$ cat config.mk
export PLATFORM = ihp-sg13g2
export DESIGN_NAME = knn_vote_selector
export DESIGN_NICKNAME = d
export VERILOG_FILES = /design/src/rtl/knn_vote_selector.sv
export SDC_FILE = /design/constraint.sdc
export NUM_CORES = 1
export LEC_CHECK = 0
export ABC_AREA = 1
export BUFFER_PORTS_ARGS = -buffer_cell sg13g2_buf_1
export CAP_MARGIN = 10
export CORE_AREA = 20 20 119 220
export CTS_CLUSTER_SIZE = 4
export DETAILED_ROUTE_END_ITERATION = 10
export DIE_AREA = 0 0 139 240
export MAX_ROUTING_LAYER = Metal4
export PLACE_DENSITY = 0.7
export SETUP_SLACK_MARGIN = 0.1
export SKIP_CTS_REPAIR_TIMING = 1
export SYNTH_ARGS = -nofsm -noshare
export SYNTH_HDL_FRONTEND = slang
export SYNTH_SLANG_ARGS = --single-unit
$ cat constraint.sdc
create_clock -name clk -period 1.37 [get_ports clk]
set_input_delay 0.274 -clock clk [delete_from_list [all_inputs] [get_ports clk]]
set_output_delay 0.274 -clock clk [all_outputs]
set_load 0.02 [all_outputs]
$ cat src/rtl/knn_vote_selector.sv
// KNN vote selector: keeps the K nearest (distance, label) samples
// and majority-votes the label once end_of_data closes the query.
module knn_vote_selector #(
  parameter int W         = 16,
  parameter int TYPE_W    = 2,
  parameter int K         = 3,
  parameter int NUM_TYPES = 4
) (
  input  logic                     clk,
  input  logic                     rst,
  input  logic                     start,
  input  logic                     done,
  input  logic [W-1:0]             distance,
  input  logic [TYPE_W-1:0]        data_type,
  input  logic                     end_of_data,
  output logic                     busy,
  output logic [$clog2(K+1)-1:0]   neighbor_count,
  output logic [TYPE_W-1:0]        result_type,
  output logic [$clog2(K+1)-1:0]   result_votes,
  output logic                     result_valid
);

  localparam int CW = $clog2(K+1);

  typedef enum logic [1:0] {
    S_IDLE,
    S_COLLECT,
    S_VOTE,
    S_DONE
  } state_t;

  state_t r_state;
  state_t w_next;

  logic [W-1:0]      r_dist [K];
  logic [TYPE_W-1:0] r_type [K];
  logic [K-1:0]      r_vld;
  logic [CW-1:0]     r_cnt;

  logic [TYPE_W-1:0] r_t;
  logic [TYPE_W-1:0] r_best_t;
  logic [CW-1:0]     r_best_c;
  logic [TYPE_W-1:0] r_res_t;
  logic [CW-1:0]     r_res_c;
  logic              r_valid;

  logic [K-1:0]      w_le;
  logic [K-1:0]      w_at;
  logic [CW-1:0]     w_cnt;
  logic              w_upd;
  logic              w_last;
  logic              w_ins;

  always_ff @(posedge clk or negedge rst) begin
    if (!rst) r_state <= S_IDLE;
    else      r_state <= w_next;
  end

  always_comb begin
    w_next = r_state;
    unique case (r_state)
      S_IDLE:    if (start) w_next = S_COLLECT;
      S_COLLECT: if (!start && end_of_data) w_next = S_VOTE;
      S_VOTE: begin
        if (start)       w_next = S_COLLECT;
        else if (w_last) w_next = S_DONE;
      end
      S_DONE:    w_next = start ? S_COLLECT : S_IDLE;
      default:   w_next = S_IDLE;
    endcase
  end

  // w_le is a thermometer over the sorted list; the new
  // sample lands at the first position whose bit is clear.
  always_comb begin
    w_le = '0;
    w_at = '0;
    for (int i = 0; i < K; i++)
      w_le[i] = r_vld[i] && (r_dist[i] <= distance);
    w_at[0] = !w_le[0];
    for (int i = 1; i < K; i++)
      w_at[i] = w_le[i-1] && !w_le[i];
  end

  always_comb begin
    w_cnt = '0;
    for (int i = 0; i < K; i++)
      if (r_vld[i] && (r_type[i] == r_t))
        w_cnt = w_cnt + 1'b1;
    w_upd  = w_cnt > r_best_c;
    w_last = r_t == TYPE_W'(NUM_TYPES - 1);
  end

  assign w_ins = (r_state == S_COLLECT) && done && !start;

  always_ff @(posedge clk or negedge rst) begin
    if (!rst) begin
      for (int i = 0; i < K; i++) begin
        r_dist[i] <= '1;
        r_type[i] <= '0;
      end
      r_vld    <= '0;
      r_cnt    <= '0;
      r_t      <= '0;
      r_best_t <= '0;
      r_best_c <= '0;
      r_res_t  <= '0;
      r_res_c  <= '0;
      r_valid  <= 1'b0;
    end else begin
      r_valid <= 1'b0;
      if (start) begin
        for (int i = 0; i < K; i++) begin
          r_dist[i] <= '1;
          r_type[i] <= '0;
        end
        r_vld <= '0;
        r_cnt <= '0;
      end else if (w_ins) begin
        for (int i = 1; i < K; i++)
          if (!w_le[i] && !w_at[i]) begin
            r_dist[i] <= r_dist[i-1];
            r_type[i] <= r_type[i-1];
            r_vld[i]  <= r_vld[i-1];
          end
        for (int i = 0; i < K; i++)
          if (w_at[i]) begin
            r_dist[i] <= distance;
            r_type[i] <= data_type;
            r_vld[i]  <= 1'b1;
          end
        if (r_cnt != CW'(K))
          r_cnt <= r_cnt + 1'b1;
      end
      if (r_state != S_VOTE) begin
        r_t      <= '0;
        r_best_t <= '0;
        r_best_c <= '0;
      end else begin
        r_t <= r_t + 1'b1;
        if (w_upd) begin
          r_best_t <= r_t;
          r_best_c <= w_cnt;
        end
        if (w_last && !start) begin
          r_res_t <= w_upd ? r_t : r_best_t;
          r_res_c <= w_upd ? w_cnt : r_best_c;
          r_valid <= 1'b1;
        end
      end
    end
  end

  assign busy           = (r_state == S_COLLECT) || (r_state == S_VOTE);
  assign neighbor_count = r_cnt;
  assign result_type    = r_res_t;
  assign result_votes   = r_res_c;
  assign result_valid   = r_valid && !start;

endmodule

### Word level (Yosys, flattened, before mapping)

Index checks and enable logic that the tools add are counted.
W data, S select, Z words.

* bitwise gates (word level): 1
* reductions and logical operators: 32
* equal/unequal tests: 13
* add/subtract/negate cells: 4
* mux-type cells: 40
* $lt $le $gt $ge: 4

Operators with widths (number)
* $mux W48: 2
* $mux W16: 5
* $le A16 B16 Y1: 3
* $mux W2: 19
* $logic_and A1 B1 Y1: 15
* $mux W6: 2
* $ne A2 B2 Y1 const B: 5
* $reduce_and A2 Y1: 5
* $mux W1: 9
* $pmux W2 S4: 1
* $add A2 B1 Y2 const B: 3
* $eq A2 B2 Y1: 3
* $eq A2 B2 Y1 const B: 3
* $mux W3: 2
* $reduce_bool A3 Y1: 2
* $logic_not A1 Y1: 5
* $reduce_bool A2 Y1: 2
* $ne A3 B3 Y1 const B: 1
* $reduce_and A3 Y1: 1
* $add A1 B1 Y2 const B: 1
* $eq A2 B1 Y1 const B: 1
* $gt A2 B2 Y1: 1
* $logic_not A2 Y1: 1
* $logic_or A1 B1 Y1: 1
* $not A1 Y1: 1

* output and inout bits: 8
* flip-flop bits (word level): 72
* logic and storage cells: 111
* input port bits: 23

### Depth between registers and ports, before layout

Gate-level depths: netlist of the first run.

* depth in word-level cells: 10
* mapped depth: 20
* mapped depth without buffers: 16

### Worst setup path before layout of the first run

OpenSTA, ideal clock, no wires.

* path type: input to register
* from: in distance[15]
* to: reg r_dist[35] (netlist bit)
* stages on the path: 14
* data required time: 1.243 ns
* slack: -0.063 ns
* arrival: 1.306 ns
* setup time: 0.127 ns
* path through: buf_16 > xnor2_1 > nor2_2 > nand2_2 > nor3_2 > nand3b_1 > a21oi_2 > buf_8 > nand2_2 > nand2_2 > buf_8 > buf_8 > nand2_1 > o21ai_1

* longest elaborated chain between the ends: 4

Ends and longest elaborated chain
* start, declared: RTL line 13 `input logic [W-1:0] distance,`
* $le A16 B16 Y1: RTL line 79 `w_le[i] = r_vld[i] && (r_dist[i] <= distance);`
* $logic_and A1 B1 Y1: RTL line 79
* $ne A2 B2 Y1 (no source line)
* $reduce_and A2 Y1 (no source line)
* end signal, assigned by index: RTL line 122 `r_dist[i] <= r_dist[i-1];`
* end signal, assigned by index: RTL line 128 `r_dist[i] <= distance;`
* end, declared: RTL line 35 `logic [W-1:0] r_dist [K];`

Every way passes these cells.
A chain may end at the register's enable or synchronous reset.

### Worst setup path after layout of the first run

* from: reg r_dist[31] (netlist bit)
* to: reg r_dist[6] (netlist bit)

* longest elaborated chain between the ends: 7
* elaborated cells between the ends (all ways): 10
* those cells by class: order compare (1); mux (3); reduce/logical (6)

Ends and longest elaborated chain
* $le A16 B16 Y1 (*): RTL line 79
* $logic_and A1 B1 Y1 (*): RTL line 79
* $logic_and A1 B1 Y1 (*): RTL line 82 `w_at[i] = w_le[i-1] && !w_le[i];`
* $logic_not A1 Y1: RTL line 121 `if (!w_le[i] && !w_at[i]) begin`
* $logic_and A1 B1 Y1: RTL line 121
* $reduce_bool A3 Y1 (no source line)
* $reduce_and A2 Y1 (no source line)

Every way passes the cells marked *; elsewhere a longest branch is shown, timed or not. The select of a mux whose other input is x is not followed.

==> results of run 1 <==
[worst reg2reg max path, stage by stage (launching register included)]
cell and delay (ns):
dfrbpq_2 0.19, buf_1 0.07, nand2_1 0.05, o21ai_1 0.07, nor2_2 0.09, nand2_2 0.08, nor2_2 0.09, nand3_1 0.14
a21oi_2 0.14, nand2_2 0.10, buf_8 0.10, buf_1 0.07, nand2b_1 0.04, nand3_1 0.16, nand2_1 0.07
[placed cells by master, fill, tap and decap left out, drive strengths merged]
cell	instances
nor2b	16
nand3b	6
nand2	249
buf	258
or2	3
a21oi	29
inv	80
and3	2
nor2	66
a22oi	2
xnor2	13
nand2b	19
and2	1
dfrbpq	72
a21o	1
nand3	85
xor2	2
nor3	5
nand4	2
o21ai	40
[stage by stage]
step                TNS (ns)  total power, uW
floorplan              -1.24             4770
global placement      -20.41             5320
detailed placement    -23.09             5390
CTS                    -7.34             7930
global route          -13.77             8570
finish                 -6.85             8230
[cell type report]
class,instances,area [um^2],area share [%]
clock buffers,17,749,6.11
clock inverters,8,43.5,0.355
inverters,72,477,3.89
multi-input cells,541,4900,40.0
flip-flops and latches,72,3550,28.9
repair buffers,241,2540,20.7
[routing by layer]
| metal | GRT usage, % | routed length [um] | vias to the layer above |
|---|---|---|---|
| Metal1 | - | - | 2783 |
| Metal2 | 27.2 | 12800 | 2501 |
| Metal3 | 10.4 | 7210 | 275 |
| Metal4 | 1.18 | 2320 | 0 |
| Metal5 | - | 0 | - |
[power by group through the flow]
stage                     Combinational (uW)  Clock [uW]  Sequential (uW)
after global routing                    2390        2640             3540
after global placement                  1820           0             3490
after CTS                               1900        2540             3490
after floorplan                         1310           0             3470
final                                   2200        2520             3510
after detailed placement                1890           0             3510
[cell families after synthesis]
logic type | after synthesis | share of synthesized area, %
AOI/OAI and AO/OA | 72 | 7.13
xor gates and xnor gates | 15 | 2.28
buffers and inverters | 112 | 14.2
DFF | 72 | 36.9
and+or+nand+nor | 454 | 39.6
[worst paths after layout]
path	start	to	slack, ns	cells after the start
max in group asynchronous	rst	r_best_c[1]$_DFF_PN0_	0.63	3
min in group asynchronous	rst	r_dist[42]$_DFFE_PN1P_	0.35	1
hold reg to reg	result_type[1]$_DFFE_PN0P_	result_type[1]$_DFFE_PN0P_	0.29	2
setup reg to reg	r_dist[31]$_DFFE_PN1P_	r_dist[6]$_DFFE_PN1P_	-0.21	14
hold / removal	data_type[1]	r_type[5]$_DFFE_PN0P_	0.18	3
setup / recovery	r_dist[31]$_DFFE_PN1P_	r_dist[6]$_DFFE_PN1P_	-0.21	14
==> metrics.txt, run 1 <==
fin cells 951; Maximum Capacitance Violations 0; drt pass-1 iters 4; Tap Cells 0; # setup viols final 56; Power Internal 6100 uW; io pins 31; endpoints failing hold 0; Die X-Extent 139 um; largest area contributor in the netlist dfrbpq_1; global-route wire length before repair 33.6 mm; Synth Flop Type dfrbpq_1; crit path cell chain buf_1 -> nand2_1 -> o21ai_1 -> nor2_2 -> nand2_2 -> nor2_2 -> nand3_1 -> a21oi_2 -> nand2_2 -> buf_8 -> buf_1 -> nand2b_1 -> nand3_1 -> nand2_1; post-synthesis net count 748; Root Driver buf_8; aggregate global routing overflow 0; layout net count 968; fill count 1,013; fin util 63.4%; Buf/Inv on CP 3; Worst Hold Class in -> reg; Placer Congestion 0.606; H-tree depth 4; CTS tree built; Slew Limit Fails 0; failing checks max-fanout violations, negative setup slack; Routed WL 22.4 mm; Final Skew 0.00818 ns; CP delay by family, top simple AND/OR/NAND/NOR gates; Hold WS 0.184 ns; crit path launch type flip-flop; Worst slew margin 90.4%; Via density 5.85; slowest library cell on the worst path dfrbpq_2; total clock sinks 72; Setup WS pre-CTS -0.478 ns; WL per Instance 23.5 um; worst stage delay on the critical path 0.19 ns; initial core utilization 49.4%; Post-DP HPWL 17.6 mm; f_max 0.633 GHz; DRC 0; Post-Syn Area 9560 um^2; PwrDens 671 nW/um^2; antenna violations before repair 0; crit path kind reg -> reg; Area Overhead vs Synth 28.2%; CP max FO 3; mean area per synthesized cell 13.2 um^2; CTS buffer count 17; Flop pwr share 42.7%; Commonest cells post-synth 210 x nand2_1, 85 x nand3_1, 72 x dfrbpq_1; most common cell in the netlist nand2_1; minimum clock period after layout 1.58 ns; cells after synthesis 725; PnR worst setup slack -0.209 ns; via count 5,559; CP required 1.54 ns; Clk pwr share 30.6%; max FFs per register 48; Port Buffers 30; sw power 2130 uW; Bufs on Longest Clock Path 2; Chip Height 240 um; Logic pwr share 26.7%; Worst EP arrival 1.75 ns; synth top area cells dfrbpq_1 37%, nand2_1 16%, nand3_1 8.1%; CTS clock-pin slew for the worst setup and hold paths 0.03 ns; remaining antenna violation count after routing 0; crit end category flip-flop; Yosys top cell area share 36.9%; design area 12,300 um^2; # rows 52; largest net degree at the start of global routing 17; Cell Area, Placed 10,800 um^2; unrepaired setup endpoints after global routing yes; share of post-route cells with drive strength above 1 24.2%; core box area 19,300 um^2; Worst-Skew Late Latency 0.30 ns; outcome finished with violations; worst-margin pin slew 0.241 ns; Synth Register Bits 72; static leakage 0.537 uW; Net Sw Frac 25.9%; Peak VDD IR 9.83 mV; DR iter-0 viols 391; GRT Total Usage 12.7%; Die ar. 33,400 um^2; Distinct cells, synth 32; Seq/Total Area, Yosys 36.9%; diode count 0; vias in the first global route 5,148; YS warnings 1; Period Utilization, post-route 115%; max-fanout violation count 1; Most flops, register r_dist; largest registers r_dist: 48 flops, r_type: 6 flops, r_vld: 3 flops; Inst Count DP 906
No activity file was read; power rests on OpenSTA's default activity.
==> run 2, diff against run 1 <==
Settings changed: CTS_BUF_LIST set to sg13g2_buf_2.
==> metrics.txt, run 2 (synthesized netlist as in run 1, its figures left out) <==
DR iter-0 viols 459; max FFs per register 48; Tap Cells 0; crit path launch type flip-flop; TNS Setup -7.06 ns; io pins 31; CP required 1.59 ns; failing checks max-fanout violations, negative setup slack; DRC 0; Area Overhead vs Synth 21.9%; aggregate global routing overflow 0; diode count 0; CTS clock-pin slew for the worst setup and hold paths 0.06 ns; largest registers r_dist: 48 flops, r_type: 6 flops, r_vld: 3 flops; antenna violations before repair 0; Worst-Skew Late Latency 0.36 ns; Worst slew margin 90.4%; via count 5,685; remaining antenna violation count after routing 0; outcome finished with violations; crit end category flip-flop; Buf/Inv on CP 3; Period Utilization, post-route 120%; worst-margin pin slew 0.241 ns; most common cell after layout, fill and taps aside buf_1; vias in the first global route 5,157; Via density 5.94; PnR worst setup slack -0.277 ns; WL per Instance 23.3 um; Routed WL 22.3 mm; CTS buffer count 17; CP max FO 4; Worst Hold Class in -> reg; largest net degree at the start of global routing 17; minimum clock period after layout 1.65 ns; Peak VDD IR 5.01 mV; Die X-Extent 139 um; Worst EP arrival 1.87 ns; layout net count 974; static leakage 0.550 uW; worst stage delay on the critical path 0.21 ns; fin util 60.3%; max-fanout violation count 1; core box area 19,300 um^2; Setup WS pre-CTS -0.478 ns; CP most frequent cell nand2_2; # setup viols final 55; PwrDens 554 nW/um^2; Maximum Capacitance Violations 0; slowest library cell on the worst path dfrbpq_2; Chip Height 240 um; unrepaired setup endpoints after global routing yes; Die ar. 33,400 um^2; share of post-route cells with drive strength above 1 24.3%; crit path kind reg -> reg; Most flops, register r_dist; # rows 52; Root Driver buf_2; initial core utilization 49.4%; total clock sinks 72; Post-DP HPWL 17.6 mm; CP delay by family, top simple AND/OR/NAND/NOR gates; Final Skew 0.0163 ns; GRT Total Usage 12.6%; Slew Limit Fails 0; f_max 0.607 GHz; crit path cell chain inv_2 -> nand2_2 -> o21ai_1 -> nor2_2 -> nand2_2 -> nor2_2 -> nand3_1 -> a21oi_2 -> nand2_2 -> buf_1 -> buf_1 -> nand2b_1 -> nand3_1 -> nand2_1; Placer Congestion 0.606; CTS tree built; endpoints failing hold 0; Port Buffers 30; drt pass-1 iters 5; Bufs on Longest Clock Path 2; commonest cells after routing, fill and taps aside 180 x buf_1, 173 x nand2_1, 85 x nand3_1; global-route wire length before repair 33.5 mm; H-tree depth 4
[run 2: final cells by class]
| class | count | area [um^2] |
|---|---|---|
| clock inverter | 8 | 43.5 |
| clock buffer | 17 | 154 |
| timing repair buffer | 247 | 2540 |
| multi-input combinational | 541 | 4880 |
| sequential | 72 | 3560 |
| fill | 1071 | 7680 |
| inverter | 72 | 483 |
[run 2: through the flow]
step	cells	area, um^2	total power (uW)	hold slack, ns
floorplan	725	9800	4770	0.266
global placement	906	10800	5320	0.283
detailed placement	906	10800	5390	0.290
CTS	931	11000	6140	0.126
global route	957	11700	6780	0.0803
finish	957	11700	6460	0.131
[run 2: worst paths after layout]
| path | startpoint | end | slack, ns | depth (start not counted) |
|---|---|---|---|---|
| setup / recovery | r_dist[31]$_DFFE_PN1P_ | r_dist[6]$_DFFE_PN1P_ | -0.28 | 14 |
| hold / removal | data_type[1] | r_type[5]$_DFFE_PN0P_ | 0.13 | 3 |
| setup reg to reg | r_dist[31]$_DFFE_PN1P_ | r_dist[6]$_DFFE_PN1P_ | -0.28 | 14 |
| hold reg to reg | result_type[1]$_DFFE_PN0P_ | result_type[1]$_DFFE_PN0P_ | 0.30 | 2 |
| max in group asynchronous | rst | r_valid$_DFF_PN0_ | 0.69 | 3 |
| min in group asynchronous | rst | r_dist[10]$_DFFE_PN1P_ | 0.29 | 1 |
[run 2: power by group]
part           switching [uW]  internal [uW]
combinational            1180           1010
clock                     514            259
sequential                197           3290
total                    1890           4570
[run 2: worst register-to-register path, stage delays in order (launching register included)]
cell	delay [ns]
dfrbpq_2	0.21
inv_2	0.04
nand2_2	0.03
o21ai_1	0.08
nor2_2	0.12
nand2_2	0.08
nor2_2	0.09
nand3_1	0.15
a21oi_2	0.14
nand2_2	0.12
buf_1	0.09
buf_1	0.06
nand2b_1	0.05
nand3_1	0.18
nand2_1	0.08
[run 2: per-layer routing]
| metal | global-route usage, % | wire length, um |
|---|---|---|
| Metal5 | - | 0 |
| Metal4 | 0.860 | 2120 |
| Metal3 | 10.4 | 7430 |
| Metal2 | 27.3 | 12700 |
